==> src/rtl/sync_fifo_lvl_if.sv <==
// Producer/consumer bundle for sync_fifo_lvl: write/read requests, flush,
// programmable level thresholds, read data and the occupancy/error flags.
interface sync_fifo_lvl_if #(
    parameter int DSIZE = 8,
    parameter int ASIZE = 4
);
    // winc/rinc are requests, not handshakes: a request is accepted on a rising
    // edge only if the FIFO is not full/empty and flush is low. A refused
    // request sets the matching sticky error flag and is not retried.
    logic [DSIZE-1:0] wdata;
    logic             winc;
    logic             rinc;
    logic             flush;
    logic [ASIZE:0]   af_level;
    logic [ASIZE:0]   ae_level;
    logic [DSIZE-1:0] rdata;
    logic [ASIZE:0]   count;
    logic             wfull;
    logic             tfull;
    logic             hfull;
    logic             qfull;
    logic             rempty;
    logic             afull;
    logic             aempty;
    logic             wovf;
    logic             rudf;

    modport master (
        output wdata, winc, rinc, flush, af_level, ae_level,
        input  rdata, count, wfull, tfull, hfull, qfull, rempty,
               afull, aempty, wovf, rudf
    );

    modport slave (
        input  wdata, winc, rinc, flush, af_level, ae_level,
        output rdata, count, wfull, tfull, hfull, qfull, rempty,
               afull, aempty, wovf, rudf
    );
endinterface

==> src/rtl/sync_fifo_lvl.sv <==
// Single-clock FIFO with word count, fixed quarter-level flags, programmable
// almost-full/almost-empty thresholds, synchronous flush and sticky errors.
module sync_fifo_lvl #(
    parameter int DSIZE = 8,
    parameter int ASIZE = 4
) (
    input  logic clk,
    input  logic rst_n,
    sync_fifo_lvl_if.slave bus
);
    localparam int DEPTH = 1 << ASIZE;
    localparam logic [ASIZE:0] LVL_FULL = (ASIZE+1)'(DEPTH);
    localparam logic [ASIZE:0] LVL_TQ   = (ASIZE+1)'((3 * DEPTH) / 4);
    localparam logic [ASIZE:0] LVL_HALF = (ASIZE+1)'(DEPTH / 2);
    localparam logic [ASIZE:0] LVL_QTR  = (ASIZE+1)'(DEPTH / 4);

    logic [DSIZE-1:0] mem_q [DEPTH];
    logic [ASIZE-1:0] wptr_q, wptr_d;
    logic [ASIZE-1:0] rptr_q, rptr_d;
    logic [ASIZE:0]   count_q, count_d;
    logic [DSIZE-1:0] rdata_q, rdata_d;
    logic             wovf_q, wovf_d;
    logic             rudf_q, rudf_d;
    logic             full, empty, wr_ok, rd_ok;

    // Flags decode the count register only, so requests never reach them.
    assign full  = (count_q == LVL_FULL);
    assign empty = (count_q == '0);
    assign wr_ok = bus.winc && !full  && !bus.flush;
    assign rd_ok = bus.rinc && !empty && !bus.flush;

    always_comb begin
        wptr_d  = wptr_q;
        rptr_d  = rptr_q;
        count_d = count_q;
        rdata_d = rdata_q;
        wovf_d  = wovf_q;
        rudf_d  = rudf_q;
        if (bus.flush) begin
            wptr_d  = '0;
            rptr_d  = '0;
            count_d = '0;
            wovf_d  = 1'b0;
            rudf_d  = 1'b0;
        end else begin
            if (bus.winc && full)  wovf_d = 1'b1;
            if (bus.rinc && empty) rudf_d = 1'b1;
            if (wr_ok) wptr_d = wptr_q + ASIZE'(1);
            if (rd_ok) begin
                rptr_d  = rptr_q + ASIZE'(1);
                rdata_d = mem_q[rptr_q];
            end
            case ({wr_ok, rd_ok})
                2'b10:   count_d = count_q + (ASIZE+1)'(1);
                2'b01:   count_d = count_q - (ASIZE+1)'(1);
                default: count_d = count_q;
            endcase
        end
    end

    always_ff @(posedge clk or negedge rst_n) begin
        if (!rst_n) begin
            wptr_q  <= '0;
            rptr_q  <= '0;
            count_q <= '0;
            rdata_q <= '0;
            wovf_q  <= 1'b0;
            rudf_q  <= 1'b0;
        end else begin
            wptr_q  <= wptr_d;
            rptr_q  <= rptr_d;
            count_q <= count_d;
            rdata_q <= rdata_d;
            wovf_q  <= wovf_d;
            rudf_q  <= rudf_d;
        end
    end

    // Storage needs no reset: the pointers alone define which words are valid.
    always_ff @(posedge clk) begin
        if (wr_ok) mem_q[wptr_q] <= bus.wdata;
    end

    assign bus.rdata  = rdata_q;
    assign bus.count  = count_q;
    assign bus.wfull  = full;
    assign bus.tfull  = (count_q >= LVL_TQ);
    assign bus.hfull  = (count_q >= LVL_HALF);
    assign bus.qfull  = (count_q >= LVL_QTR);
    assign bus.rempty = empty;
    assign bus.afull  = (count_q >= bus.af_level);
    assign bus.aempty = (count_q <= bus.ae_level);
    assign bus.wovf   = wovf_q;
    assign bus.rudf   = rudf_q;
endmodule

==> src/flat_wrapper.sv <==
// flat-port wrapper written by rule: the top's interface ports become plain ports
module sync_fifo_lvl_flat 
#(
    parameter int DSIZE = 8,
    parameter int ASIZE = 4
)
  (clk, rst_n, bus_wdata, bus_winc, bus_rinc, bus_flush, bus_af_level, bus_ae_level, bus_rdata, bus_count, bus_wfull, bus_tfull, bus_hfull, bus_qfull, bus_rempty, bus_afull, bus_aempty, bus_wovf, bus_rudf);
  sync_fifo_lvl_if #(.DSIZE(DSIZE), .ASIZE(ASIZE)) bus_i ();
  input  logic clk;
  input  logic rst_n;
  input wire logic [$bits(bus_i.wdata)-1:0] bus_wdata;
  input wire logic [$bits(bus_i.winc)-1:0] bus_winc;
  input wire logic [$bits(bus_i.rinc)-1:0] bus_rinc;
  input wire logic [$bits(bus_i.flush)-1:0] bus_flush;
  input wire logic [$bits(bus_i.af_level)-1:0] bus_af_level;
  input wire logic [$bits(bus_i.ae_level)-1:0] bus_ae_level;
  output wire logic [$bits(bus_i.rdata)-1:0] bus_rdata;
  output wire logic [$bits(bus_i.count)-1:0] bus_count;
  output wire logic [$bits(bus_i.wfull)-1:0] bus_wfull;
  output wire logic [$bits(bus_i.tfull)-1:0] bus_tfull;
  output wire logic [$bits(bus_i.hfull)-1:0] bus_hfull;
  output wire logic [$bits(bus_i.qfull)-1:0] bus_qfull;
  output wire logic [$bits(bus_i.rempty)-1:0] bus_rempty;
  output wire logic [$bits(bus_i.afull)-1:0] bus_afull;
  output wire logic [$bits(bus_i.aempty)-1:0] bus_aempty;
  output wire logic [$bits(bus_i.wovf)-1:0] bus_wovf;
  output wire logic [$bits(bus_i.rudf)-1:0] bus_rudf;
  assign bus_i.wdata = bus_wdata;
  assign bus_i.winc = bus_winc;
  assign bus_i.rinc = bus_rinc;
  assign bus_i.flush = bus_flush;
  assign bus_i.af_level = bus_af_level;
  assign bus_i.ae_level = bus_ae_level;
  assign bus_rdata = bus_i.rdata;
  assign bus_count = bus_i.count;
  assign bus_wfull = bus_i.wfull;
  assign bus_tfull = bus_i.tfull;
  assign bus_hfull = bus_i.hfull;
  assign bus_qfull = bus_i.qfull;
  assign bus_rempty = bus_i.rempty;
  assign bus_afull = bus_i.afull;
  assign bus_aempty = bus_i.aempty;
  assign bus_wovf = bus_i.wovf;
  assign bus_rudf = bus_i.rudf;
  sync_fifo_lvl #(.DSIZE(DSIZE), .ASIZE(ASIZE)) u_core (.clk(clk), .rst_n(rst_n), .bus(bus_i));
endmodule
==> config.mk <==
export PLATFORM = asap7
export DESIGN_NAME = sync_fifo_lvl_flat
export DESIGN_NICKNAME = d
export VERILOG_FILES = /design/src/rtl/sync_fifo_lvl_if.sv /design/src/rtl/sync_fifo_lvl.sv /design/src/flat_wrapper.sv
export SDC_FILE = /design/constraint.sdc
export NUM_CORES = 1
export LEC_CHECK = 0
export ABC_AREA = 1
export BUFFER_PORTS_ARGS = -buffer_cell BUFx2_ASAP7_75t_R
export CAP_MARGIN = 20
export CORE_MARGIN = 1.2
export CORE_UTILIZATION = 60
export CORNER = WC
export DETAILED_ROUTE_END_ITERATION = 8
export PLACE_DENSITY = 0.8
export SLEW_MARGIN = 10
export SYNTH_ARGS = -nofsm -noshare
export SYNTH_HDL_FRONTEND = slang
export SYNTH_SLANG_ARGS = --single-unit
==> constraint.sdc <==
# times in ps, capacitances in fF
create_clock -name clk -period 799 [get_ports clk]
set_clock_uncertainty 5 [all_clocks]
set_input_delay 119.85 -clock clk [delete_from_list [all_inputs] [get_ports clk]]
set_output_delay 119.85 -clock clk [all_outputs]
set_load 5 [all_outputs]
Word level (Yosys, flattened, before mapping) --
Memories as Yosys holds them, arrays and structs flattened. A register that Yosys moved wholly into a read port is not among the register bits. Index checks and enable logic that the tools add are counted.
Operators by class: shifts and indexed selects 0, divide/modulo/power cells 0, mux-type cells 12, equal/unequal tests 3, $add $sub $neg 4, reductions and logical operators 17, bitwise gates (word level) 1, magnitude comparators 5, multipliers 0
Operators by type and width (number):
- $mux W4 | 4
- $ge A5 B4 Y1 const B | 2
- $pmux W5 S2 | 1
- $add A4 B1 Y4 const B | 2
- $reduce_bool A2 Y1 | 4
- $logic_and A1 B1 Y1 | 6
- $mux W1 | 6
- $add A5 B1 Y5 const B | 1
- $eq A5 B5 Y1 const B | 1
- $ge A5 B3 Y1 const B | 1
- $ge A5 B5 Y1 | 1
- $le A5 B5 Y1 | 1
- $logic_not A5 Y1 | 1
- $mux W5 | 1
- $sub A5 B1 Y5 const B | 1
- $logic_not A1 Y1 | 4
- $reduce_bool A3 Y1 | 1
- $eq A2 B1 Y1 const B | 1
- $eq A2 B2 Y1 const B | 1
- $reduce_and A2 Y1 | 1
- $not A1 Y1 | 1
Storage, ports and cells: bits in read-only memories 0, logic and storage cells 48, output and inout bits 22, memories kept 1, bits of input ports 23, latch bits 0, RAM bits 128, register bits after elaboration 15
Memory list:
- u_core.mem_q | depth 16, bits a word 8, read ports 1, clocked after Yosys merged registers in 1, write ports 1, RTL line sync_fifo_lvl.sv:17 | logic [DSIZE-1:0] mem_q [DEPTH];

Longest topological paths before layout --
Gate-level depths: netlist of run 1.
word-level depth 7, mapped depth 14, mapped depth without buffers 13

Least setup slack after synthesis of run 1 --
Ideal clock, no wire load.
kind reg2reg, from register u_core.count_q[2] (netlist: u_core.bus.count[2]), to register u_core.count_q[3] (netlist: u_core.bus.count[3]), path buffers 0, data arrival time 651.9 ps, clock period less this slack 669.1 ps, path slack 129.9 ps, cell stages (with the launch flop) 12, library setup time 12.2 ps, required time 781.8 ps, cell sequence DFFASRHQNx1 -> INVx1 -> NOR2x1 -> AOI21x1 -> NAND2x1 -> INVx1 -> FAx1 -> INVx1 -> FAx1 -> XOR2x2 -> XNOR2x2 -> AO21x1
On the way: cells in the longest elaborated chain, start to end 7, elaborated cells on any way between the ends 15, classes of those cells add/sub: 2; eq/ne: 3; mux: 2; reduce/logical: 8
Ends and longest elaborated chain:
- start, declared | RTL line sync_fifo_lvl.sv:20 | logic [ASIZE:0] count_q, count_d;
- start signal, assigned | RTL line sync_fifo_lvl.sv:72 | count_q <= count_d;
- $eq A5 B5 Y1 or $logic_not A5 Y1 (tied branches) | RTL line sync_fifo_lvl.sv:27, sync_fifo_lvl.sv:28
- $logic_not A1 Y1 (on tied branches) | RTL line sync_fifo_lvl.sv:29, sync_fifo_lvl.sv:30
- $logic_and A1 B1 Y1 (on tied branches) (2 in a row) | RTL line sync_fifo_lvl.sv:29, sync_fifo_lvl.sv:30
- $eq A2 B1 Y1 or $eq A2 B2 Y1 (tied branches) | RTL line sync_fifo_lvl.sv:53 | case ({wr_ok, rd_ok})
- $pmux W5 S2 | RTL line sync_fifo_lvl.sv:53
- $mux W5 | RTL line sync_fifo_lvl.sv:39 | if (bus.flush) begin
Several ways; a longest one is shown, not always the timed one. A chain may end at the register's enable or synchronous reset.

Final worst setup path of run 1 --
from register u_core.count_q[4] (netlist: u_core.bus.count[4]), to register u_core.count_q[3] (netlist: u_core.bus.count[3])
The elaborated chain is that of the path after synthesis.

==> results of run 1 <==
-- layer usage --
metal	global-route usage, %	up-vias	wire length [um]
M1	-	3090	-
M2	26.8	4444	900
M3	20.9	507	1110
M4	2.99	35	290
M5	1.51	0	28
M6	0	0	0
M7	0	-	0
-- worst reg2reg max path, stage by stage, from the launching register on --
cell and delay [ps]:
DFFASRHQNx1_ASAP7_75t_R 153, INVx4_ASAP7_75t_R 40, NAND3x1_ASAP7_75t_R 39, OAI21x1_ASAP7_75t_R 67, NAND2x1_ASAP7_75t_R 83, INVx1_ASAP7_75t_R 54
FAx1_ASAP7_75t_R 43, INVx1_ASAP7_75t_R 39, FAx1_ASAP7_75t_R 43, XOR2x2_ASAP7_75t_R 52, XNOR2x2_ASAP7_75t_R 45, AO21x1_ASAP7_75t_R 27
-- sequential cells by signal (all words and copies together) (netlist names) --
| register | cells |
|---|---|
| u_core.mem_q | 128 |
| u_core.bus.wovf | 1 |
| u_core.bus.count | 5 |
| u_core.wptr_q | 4 |
| u_core.rptr_q | 4 |
| u_core.bus.rdata | 8 |
| u_core.bus.rudf | 1 |
-- metrics by stage --
stage	setup WS [ps]	cells	util [%]
after floorplan	130	965	-
after global placement	86.7	1054	62.3
after detailed placement	72.4	1054	62.3
after CTS	86.9	1085	65.2
after global routing	56.3	1087	65.3
final	84.4	1087	65.3
-- cell families (layout without fill, tap and decap cells) --
logic type	after synthesis	in the layout	synth area share (%)
adders and majority gates	4	4	0.564
other	1	23	0.0368
xor gates and xnor gates	3	3	0.405
DFF	151	151	38.8
AOI/OAI and AO/OA	388	388	34.7
and+or+nand+nor	168	168	13.6
buffers and inverters	228	248	12.0
-- cell type report --
cell class                      instances  area, um2  area share (%)
Clock buffer                           27       5.16            4.10
Sequential cell                       151       46.0            36.6
Multi-Input combinational cell        563       58.5            46.5
Tap cell                              102       2.97            2.37
Inverter                              150       6.72            5.35
Tie cell                               23       1.01           0.800
Timing Repair Buffer                   67       5.06            4.02
Clock inverter                          4      0.292           0.232
-- cells in the mapped netlist, types with 2 or more instances --
library cell / n / area, um2
INVx1_ASAP7_75t_R: 147 / 6.43
AND3x1_ASAP7_75t_R: 5 / 0.437
AO32x1_ASAP7_75t_R: 3 / 0.350
NAND2x2_ASAP7_75t_R: 8 / 1.17
OAI21x1_ASAP7_75t_R: 176 / 20.5
XOR2x2_ASAP7_75t_R: 2 / 0.321
AOI21x1_ASAP7_75t_R: 35 / 4.08
DFFASRHQNx1_ASAP7_75t_R: 23 / 8.72
BUFx6f_ASAP7_75t_R: 14 / 2.04
AND2x2_ASAP7_75t_R: 6 / 0.525
NAND2x1_ASAP7_75t_R: 87 / 7.61
MAJx2_ASAP7_75t_R: 2 / 0.262
BUFx10_ASAP7_75t_R: 3 / 0.612
AO22x1_ASAP7_75t_R: 5 / 0.656
OR3x1_ASAP7_75t_R: 10 / 0.875
BUFx12f_ASAP7_75t_R: 2 / 0.525
DFFHQNx1_ASAP7_75t_R: 128 / 37.3
OR4x1_ASAP7_75t_R: 7 / 0.714
OA21x2_ASAP7_75t_R: 33 / 3.37
FAx1_ASAP7_75t_R: 2 / 0.408
OA22x2_ASAP7_75t_R: 4 / 0.583
NAND3x1_ASAP7_75t_R: 11 / 1.76
AO21x1_ASAP7_75t_R: 130 / 11.4
BUFx3_ASAP7_75t_R: 5 / 0.437
BUFx2_ASAP7_75t_R: 54 / 3.94
NOR2x1_ASAP7_75t_R: 33 / 2.89
-- how the worst max path moves through the flow --
stage | end | slack [ps] | depth (start not counted)
3_3_place_gp | u_core.bus.count[3] | 87 | 13
3_5_place_dp | u_core.bus.count[3] | 72 | 13
4_1_cts | u_core.bus.count[3] | 87 | 11
2_1_floorplan | u_core.bus.count[3] | 130 | 11
6_report | u_core.bus.count[3] | 84 | 11
5_1_grt | u_core.bus.count[3] | 56 | 11
-- power by group --
part           switching, W  total, W  internal (W)
sequential        0.0000197  0.000247      0.000227
combinational      0.000142  0.000238     0.0000945
clock             0.0000662  0.000171      0.000105
total              0.000228  0.000656      0.000426
==> flow_summary.json, run 1 <==
{
  "number_of_distinct_library_cell_variants_in_the_gate_level_netlist_after_synthesis": 34,
  "worst_r2r_startpoint": "u_core.bus.count[4]",
  "post_synthesis_to_final_layout_area_growth_pct": 5.83,
  "synth_sequential_area_ratio_pct": 38.8,
  "clock_sink_count": 151,
  "postCtsResizedCells": 0,
  "setup.worst_path.end_class": "register",
  "fin_worst_hold_slack_ps": 14.5,
  "fin_setup_tns_ps": 0,
  "synthesis.instances": 943,
  "count_of_input_and_output_buffers": 44,
  "n_antenna_cell": 0,
  "arrival_ps": 809,
  "worstRegToRegCells": 11,
  "route.detailed.wl_per_inst_um": 2.14,
  "critical_path_class": "register to register",
  "cp_data_required_time_ps": 893,
  "dpl.hpwl_mm": 1.53,
  "die-area_um2": 271,
  "detailed_route_via_count": 8076,
  "path_buf_inv": 3,
  "setup_repair_after_global_routing_missed_its_margin": "false",
  "netlist_area_um2": 119,
  "layout-drive-gt1-share_pct": 16.3,
  "ffs_w_async_s_r_synth_pct": 15.2,
  "finalWeightedCongestion": 0.563,
  "slew_headroom_pct": 15.0,
  "grt_first_pass_wirelength_mm": 3.66,
  "slowest_cell_on_the_critical_path": "DFFASRHQNx1_ASAP7_75t_R",
  "core.rowCount": 51,
  "grt_max_degree": 77,
  "fillers": 992,
  "floorplan.io_pins": 45,
  "worstSetupStartpointType": "register",
  "synth.avg_cell_area_um2": 0.126,
  "max_slew.worst_pin.slew_ps": 272,
  "postLayoutCellArea_um2": 126,
  "cts.hold.buffers_added": 0,
  "leakage_nw": 1560,
  "status": "complete, no violations",
  "r2r_end": "u_core.bus.count[3]",
  "hold_viol": 0,
  "cts.clk_slew.worst_paths_ps": 23,
  "detailedRoute.firstIterationViolations": 139,
  "mostFrequentLayoutCell": "OAI21x1_ASAP7_75t_R",
  "number_of_register_bits_inferred_by_synthesis": 151,
  "crit_chain": "INVx4 -> NAND3x1 -> OAI21x1 -> NAND2x1 -> INVx1 -> FAx1 -> INVx1 -> FAx1 -> XOR2x2 -> XNOR2x2 -> AO21x1",
  "dr.pass1.iters": 4,
  "die_height_um": 16.5,
  "cpPeakStageDelay_ps": 153,
  "detail_route.vias_per_cell": 7.43,
  "cpLargestDelayFamily": "flip-flops",
  "clock_tree.root_cell": "BUFx4_ASAP7_75t_R",
  "clock.fmax_mhz": 1400,
  "cp-startpoint": "u_core.bus.count[4]",
  "cts_tree": "built",
  "detail-route-antenna-nets": 0,
  "cts.repair_timing.setup_buffer_count": 0,
  "worstSkewPairLatency_ps": 126,
  "peakVddDrop_mv": 2.00,
  "grt_util_all_layers_pct": 10.7,
  "period_utilization_post_route_pct": 89.4,
  "placement.cell_area_um2": 120,
  "cts-buffers-inserted": 17,
  "timing.final.max_slew_violations": 0,
  "residual_drc_count": 0,
  "setup-violations-final": 0,
  "overflow": 0,
  "layout_min_cycle_time_ps": 715,
  "floorplan.initialDensity_pct": 61.7,
  "ys.flop_type": "DFFHQNx1_ASAP7_75t_R",
  "wirelength_mm": 2.33,
  "cts_htree_levels": 4,
  "clk_path_buf_depth": 2,
  "crit_path_max_fanout": 13,
  "cellPowerDensity_nw_per_um2": 5220,
  "power.total_w": 0.000656,
  "layout.cells.most_common_list": "OAI21x1_ASAP7_75t_R (176), INVx1_ASAP7_75t_R (145), AO21x1_ASAP7_75t_R (130)",
  "first_global_vias": 7231,
  "r2r_setup_slack_ps": 84,
  "final_nets": 998,
  "max_cap_violations": 0,
  "ys.warnings.count": 1,
  "min_path_type": "input pin to async pin",
  "core_um2": 193,
  "die_wd_um": 16.5
}
No activity file was read; power rests on OpenSTA's default activity.
==> run 2: changes to the inputs <==
--- a/config.mk
+++ b/config.mk
@@ -8,11 +8,13 @@
 export ABC_AREA = 1
 export BUFFER_PORTS_ARGS = -buffer_cell BUFx2_ASAP7_75t_R
 export CAP_MARGIN = 20
+export CORE_ASPECT_RATIO = 1.1
 export CORE_MARGIN = 1.2
 export CORE_UTILIZATION = 60
 export CORNER = WC
 export DETAILED_ROUTE_END_ITERATION = 8
 export PLACE_DENSITY = 0.8
+export REMOVE_ABC_BUFFERS = 1
 export SLEW_MARGIN = 10
 export SYNTH_ARGS = -nofsm -noshare
 export SYNTH_HDL_FRONTEND = slang
==> run 2 against run 1 <==
  * Routed wire length is 3.7% lower
  * Count of clock-buffer cells in the layout is 6 lower
  * Hold slack better by 5.3 ps
  * Utilization is 0.59 points lower
  * Non-clock buffer count is 2 higher
  * Critical path depth stayed put
  * Sequential power hardly changed
  * Via count is 2.2% lower
  * Die area hardly changed
  * Fmax is 1.2% higher
  * Critical endpoint unchanged
  * Largest cell class unchanged
  * Largest power group unchanged
  * Highest routed layer unchanged
==> flow_summary.json, run 2 (synthesis results as in run 1) <==
{
  "clock_sink_count": 151,
  "arrival_ps": 800,
  "postLayoutCellArea_um2": 126,
  "worstSkewPairLatency_ps": 126,
  "timing.final.max_slew_violations": 0,
  "route.detailed.wl_per_inst_um": 2.05,
  "power.share.switching_pct": 35.9,
  "die_wd_um": 15.8,
  "fillers": 1036,
  "clkPwrFrac_pct": 24.6,
  "setup_repair_after_global_routing_missed_its_margin": "false",
  "status": "complete, no violations",
  "residual_drc_count": 0,
  "layout-drive-gt1-share_pct": 16.5,
  "cts_htree_levels": 4,
  "layout.cells.most_common_list": "OAI21x1_ASAP7_75t_R (176), INVx1_ASAP7_75t_R (145), AO21x1_ASAP7_75t_R (130)",
  "setup.worst_path.end_class": "register",
  "m4_length_um": 255,
  "floorplan.io_pins": 45,
  "core_um2": 194,
  "cpLargestDelayFamily": "flip-flops",
  "cellPowerDensity_nw_per_um2": 5120,
  "top_register": "u_core.mem_q",
  "worstRegToRegCells": 11,
  "power.sequential.fraction_pct": 38.5,
  "critical_path_class": "register to register",
  "slew_headroom_pct": 12.4,
  "layout_min_cycle_time_ps": 706,
  "r2r_end": "u_core.bus.count[3]",
  "worst_r2r_startpoint": "u_core.bus.count[4]",
  "cts.hold.buffers_added": 0,
  "detailed_route_via_count": 7901,
  "clock.fmax_mhz": 1420,
  "detail-route-antenna-nets": 0,
  "dpl.hpwl_mm": 1.51,
  "n_antenna_cell": 0,
  "count_of_input_and_output_buffers": 44,
  "placement.cell_area_um2": 120,
  "core.rowCount": 54,
  "slowest_cell_on_the_critical_path": "DFFASRHQNx1_ASAP7_75t_R",
  "first_global_vias": 7112,
  "wirelength_mm": 2.25,
  "worstSetupStartpointType": "register",
  "net-switching-power_w": 0.000231,
  "m2_wire_length_um": 825,
  "postCtsResizedCells": 0,
  "setup-violations-final": 0,
  "max_cap_violations": 0,
  "cts.repair_timing.setup_buffer_count": 0,
  "cp_data_required_time_ps": 893,
  "clk_path_buf_depth": 2,
  "cts-buffers-inserted": 17,
  "final_nets": 1000,
  "cts_tree": "built",
  "m3_wirelength_mm": 1.13,
  "max_slew.worst_pin.slew_ps": 280,
  "die-area_um2": 271,
  "peakVddDrop_mv": 1.73,
  "leakage_nw": 1570,
  "dp_worst_setup_slack_ps": 84.0,
  "crit_path_max_fanout": 13,
  "grt_first_pass_wirelength_mm": 3.59,
  "r2r_setup_slack_ps": 93,
  "power_report.internal_total_w": 0.000411,
  "largest_reg_flops": 128,
  "period_utilization_post_route_pct": 88.4,
  "cts.clk_slew.worst_paths_ps": 24,
  "path_buf_inv": 3,
  "power.share.combinational_pct": 36.8,
  "grt_util_all_layers_pct": 10.3,
  "setup_ws_ps": 92.8,
  "detail_route.vias_per_cell": 7.22,
  "finalWeightedCongestion": 0.568,
  "crit_chain": "INVx4 -> NAND3x1 -> OAI21x1 -> NAND2x1 -> INVx1 -> FAx1 -> INVx1 -> FAx1 -> XOR2x2 -> XNOR2x2 -> AO21x1",
  "die_height_um": 17.2,
  "dr.pass1.iters": 4,
  "floorplan.initialDensity_pct": 61.1,
  "detailedRoute.firstIterationViolations": 208,
  "cpPeakStageDelay_ps": 152,
  "clock_tree.root_cell": "BUFx4_ASAP7_75t_R",
  "mostFrequentLayoutCell": "OAI21x1_ASAP7_75t_R",
  "min_path_type": "input pin to async pin",
  "post_synthesis_to_final_layout_area_growth_pct": 5.90,
  "overflow": 0,
  "grt_max_degree": 65,
  "hold_viol": 0
}
[run 2: cell types whose count changed in the layout (fill, tap and decap cells not counted), sizes merged]
cell / delta
INV: +6
BUF: -4
[run 2: layout make-up]
| class | instances | area, um2 | area share (%) |
|---|---|---|---|
| timing repair buffer | 69 | 5.44 | 4.32 |
| clock inverter | 10 | 0.831 | 0.660 |
| tie | 23 | 1.01 | 0.800 |
| inverter | 150 | 6.72 | 5.34 |
| tap | 108 | 3.15 | 2.50 |
| multi-input combinational | 563 | 58.5 | 46.5 |
| clock buffer | 21 | 4.16 | 3.30 |
| sequential | 151 | 46.0 | 36.6 |
[run 2: worst max path at each step]
stage | start | end | slack [ps] | cells after the start
finish | u_core.bus.count[4] | u_core.bus.count[3] | 93 | 11
global placement | bus_flush | u_core.bus.count[3] | 91 | 13
detailed placement | bus_flush | u_core.bus.count[3] | 84 | 13
CTS | u_core.bus.count[4] | u_core.bus.count[3] | 93 | 11
global route | u_core.bus.count[4] | u_core.bus.count[3] | 65 | 11
floorplan | u_core.rptr_q[0] | u_core.bus.rdata[2] | -193 | 6
[run 2: power groups by stage]
| stage | registers, W | logic [W] | clock network, W |
|---|---|---|---|
| floorplan | 0.000257 | 0.000196 | 0 |
| global placement | 0.000253 | 0.000234 | 0 |
| detailed placement | 0.000254 | 0.000236 | 0 |
| CTS | 0.000248 | 0.000237 | 0.000159 |
| global route | 0.000250 | 0.000249 | 0.000165 |
| finish | 0.000248 | 0.000237 | 0.000159 |
[run 2: worst reg2reg max path: stages, from the launching register on]
cell and delay, ps:
DFFASRHQNx1_ASAP7_75t_R 152, INVx4_ASAP7_75t_R 40, NAND3x1_ASAP7_75t_R 38, OAI21x1_ASAP7_75t_R 66
NAND2x1_ASAP7_75t_R 81, INVx1_ASAP7_75t_R 53, FAx1_ASAP7_75t_R 42, INVx1_ASAP7_75t_R 39
FAx1_ASAP7_75t_R 43, XOR2x2_ASAP7_75t_R 52, XNOR2x2_ASAP7_75t_R 44, AO21x1_ASAP7_75t_R 27
[run 2: metal layers]
layer	track usage, %	up-vias	part of all wire (%)
M7	0	-	0
M6	0	0	0
M5	2.22	0	1.6
M4	2.25	47	11
M3	21.2	472	50
M2	24.5	4288	37
M1	-	3094	-
[run 2: stage by stage]
step / power [W] / TNS [ps] / hold WS, ps / util [%] / instances
4_1_cts: 0.000644 / 0 / 21.4 / 64.4 / 1091
3_5_place_dp: 0.000490 / 0 / 86.7 / 61.9 / 1060
6_report: 0.000644 / 0 / 19.9 / 64.7 / 1095
2_1_floorplan: 0.000453 / -1879 / 84.3 / - / 887
3_3_place_gp: 0.000488 / 0 / 85.6 / 61.9 / 1060
5_1_grt: 0.000664 / 0 / 19.3 / 64.7 / 1095
==> run 3: changes to the inputs <==
--- a/config.mk
+++ b/config.mk
@@ -13,7 +13,7 @@
 export CORE_UTILIZATION = 60
 export CORNER = WC
 export DETAILED_ROUTE_END_ITERATION = 8
-export PLACE_DENSITY = 0.8
+export PLACE_DENSITY = 0.77
 export REMOVE_ABC_BUFFERS = 1
 export SLEW_MARGIN = 10
 export SYNTH_ARGS = -nofsm -noshare
==> run 3 against run 2 <==
  * Largest power group unchanged
  * Die area unchanged
  * Register-to-register slack better by 69 ps
  * Critical endpoint unchanged
  * Utilization about the same
  * Via count down 1.1%
  * Routed wire length down 0.62%
  * Clock power up 8%
  * Flip-flop and latch count unchanged
  * First-iteration DRC count down 38%
==> flow_summary.json, run 3 (synthesis results as in run 1) <==
{
  "status": "complete, no violations",
  "route.detailed.wl_per_inst_um": 2.04,
  "die-area_um2": 271,
  "cellPowerDensity_nw_per_um2": 5220,
  "first_global_vias": 6879,
  "cp_data_required_time_ps": 892,
  "clock_sink_count": 151,
  "slew_headroom_pct": 15.0,
  "cpPeakStageDelay_ps": 151,
  "postCtsResizedCells": 0,
  "residual_drc_count": 0,
  "grt_first_pass_wirelength_mm": 3.54,
  "timing.final.max_slew_violations": 0,
  "path_buf_inv": 3,
  "dpl.hpwl_mm": 1.50,
  "cts-buffers-inserted": 17,
  "arrival_ps": 730,
  "layout-drive-gt1-share_pct": 16.3,
  "top_register": "u_core.mem_q",
  "finalWeightedCongestion": 0.562,
  "floorplan.initialDensity_pct": 61.1,
  "net-switching-power_w": 0.000231,
  "cts_htree_levels": 4,
  "overflow": 0,
  "clkPwrFrac_pct": 26.3,
  "max_slew.worst_pin.slew_ps": 272,
  "detail-route-antenna-nets": 0,
  "power.share.switching_pct": 35.2,
  "min_path_type": "input pin to async pin",
  "hold_viol": 0,
  "layout_min_cycle_time_ps": 637,
  "core_um2": 194,
  "cts.hold.buffers_added": 0,
  "dr.pass1.iters": 4,
  "clock.fmax_mhz": 1570,
  "largest_reg_flops": 128,
  "cpLargestDelayFamily": "flip-flops",
  "m3_wirelength_mm": 1.06,
  "leakage_nw": 1560,
  "worstSkewPairLatency_ps": 125,
  "wirelength_mm": 2.23,
  "worst_r2r_startpoint": "u_core.bus.count[4]",
  "clock_tree.root_cell": "BUFx4_ASAP7_75t_R",
  "power.sequential.fraction_pct": 37.6,
  "grt_max_degree": 51,
  "post_synthesis_to_final_layout_area_growth_pct": 5.83,
  "power_report.internal_total_w": 0.000424,
  "layout.cells.most_common_list": "OAI21x1_ASAP7_75t_R (176), INVx1_ASAP7_75t_R (145), AO21x1_ASAP7_75t_R (130)",
  "fin_setup_tns_ps": 0,
  "critical_path_class": "register to register",
  "mostFrequentLayoutCell": "OAI21x1_ASAP7_75t_R",
  "clk_path_buf_depth": 2,
  "max_cap_violations": 0,
  "slowest_cell_on_the_critical_path": "DFFASRHQNx1_ASAP7_75t_R",
  "cts_tree": "built",
  "grt_util_all_layers_pct": 10.2,
  "crit_path_max_fanout": 9,
  "core.rowCount": 54,
  "cts.clk_slew.worst_paths_ps": 23,
  "setup.worst_path.end_class": "register",
  "m2_wire_length_um": 860,
  "m4_length_um": 275,
  "power.share.combinational_pct": 36.1,
  "cts.repair_timing.setup_buffer_count": 0,
  "detailedRoute.firstIterationViolations": 130,
  "final_nets": 996,
  "postLayoutCellArea_um2": 126,
  "detailed_route_via_count": 7812,
  "period_utilization_post_route_pct": 79.7,
  "setup_repair_after_global_routing_missed_its_margin": "false",
  "placement.cell_area_um2": 120,
  "cp-startpoint": "u_core.bus.count[4]",
  "r2r_setup_slack_ps": 162,
  "die_height_um": 17.2,
  "crit_chain": "INVx4 -> NAND3x1 -> OAI21x1 -> NAND2x1 -> INVx1 -> FAx1 -> INVx1 -> FAx1 -> XOR2x2 -> XNOR2x2 -> AO21x1",
  "worstSetupStartpointType": "register",
  "count_of_input_and_output_buffers": 44,
  "setup-violations-final": 0,
  "floorplan.io_pins": 45,
  "detail_route.vias_per_cell": 7.15,
  "die_wd_um": 15.8,
  "peakVddDrop_mv": 1.93,
  "n_antenna_cell": 0
}
[run 3: cell count changes in the layout (fill, tap and decap cells not counted), sizes merged]
cell and delta:
INV -3
[run 3: final cells by class]
class	count	area [um2]
multi-input combinational	563	58.5
clock buffer	25	4.90
timing repair buffer	65	4.80
sequential	151	46.0
tap	108	3.15
tie	23	1.01
inverter	150	6.72
fill	1068	68.7
clock inverter	7	0.642
[run 3: worst paths after layout]
path                                  endpoint  cells after the start
max in group asynchronous  u_core.bus.rdata[1]                      1
hold reg to reg             u_core.mem_q[9][5]                      3
setup / recovery           u_core.bus.count[3]                     11
min in group clk            u_core.mem_q[7][7]                      2
hold / removal             u_core.bus.count[1]                      1
setup reg to reg           u_core.bus.count[3]                     11
[run 3: through the flow]
stage	util [%]	cells	power [W]	setup slack, ps	hold slack, ps
after floorplan	-	887	0.000453	-193	84.3
after global placement	61.8	1060	0.000488	156	85.5
after detailed placement	61.8	1060	0.000489	148	86.3
after CTS	64.7	1092	0.000658	163	17.3
after global routing	64.7	1092	0.000677	130	16.4
final	64.7	1092	0.000656	162	19.9
[run 3: routing by layer]
metal / track usage, % / vias up / share of wire (%)
M2: 26.0 / 4211 / 39
M3: 19.5 / 474 / 47
M4: 2.13 / 40 / 12
M6: 0 / 0 / 0
M5: 2.10 / 0 / 1.6
M7: 0 / - / 0
M1: - / 3087 / -
[run 3: power groups by stage]
| stage | combinational [W] | clock [W] | sequential, W |
|---|---|---|---|
| after floorplan | 0.000196 | 0 | 0.000257 |
| after global placement | 0.000236 | 0 | 0.000253 |
| after detailed placement | 0.000236 | 0 | 0.000253 |
| after CTS | 0.000238 | 0.000173 | 0.000247 |
| after global routing | 0.000249 | 0.000179 | 0.000249 |
| final | 0.000237 | 0.000172 | 0.000247 |
[run 3: worst reg2reg max path, stage delays in order, from the launching register on]
cell	delay, ps
DFFASRHQNx1_ASAP7_75t_R	151
INVx4_ASAP7_75t_R	39
NAND3x1_ASAP7_75t_R	39
OAI21x1_ASAP7_75t_R	27
NAND2x1_ASAP7_75t_R	52
INVx1_ASAP7_75t_R	51
FAx1_ASAP7_75t_R	43
INVx1_ASAP7_75t_R	40
FAx1_ASAP7_75t_R	43
XOR2x2_ASAP7_75t_R	51
XNOR2x2_ASAP7_75t_R	44
AO21x1_ASAP7_75t_R	26
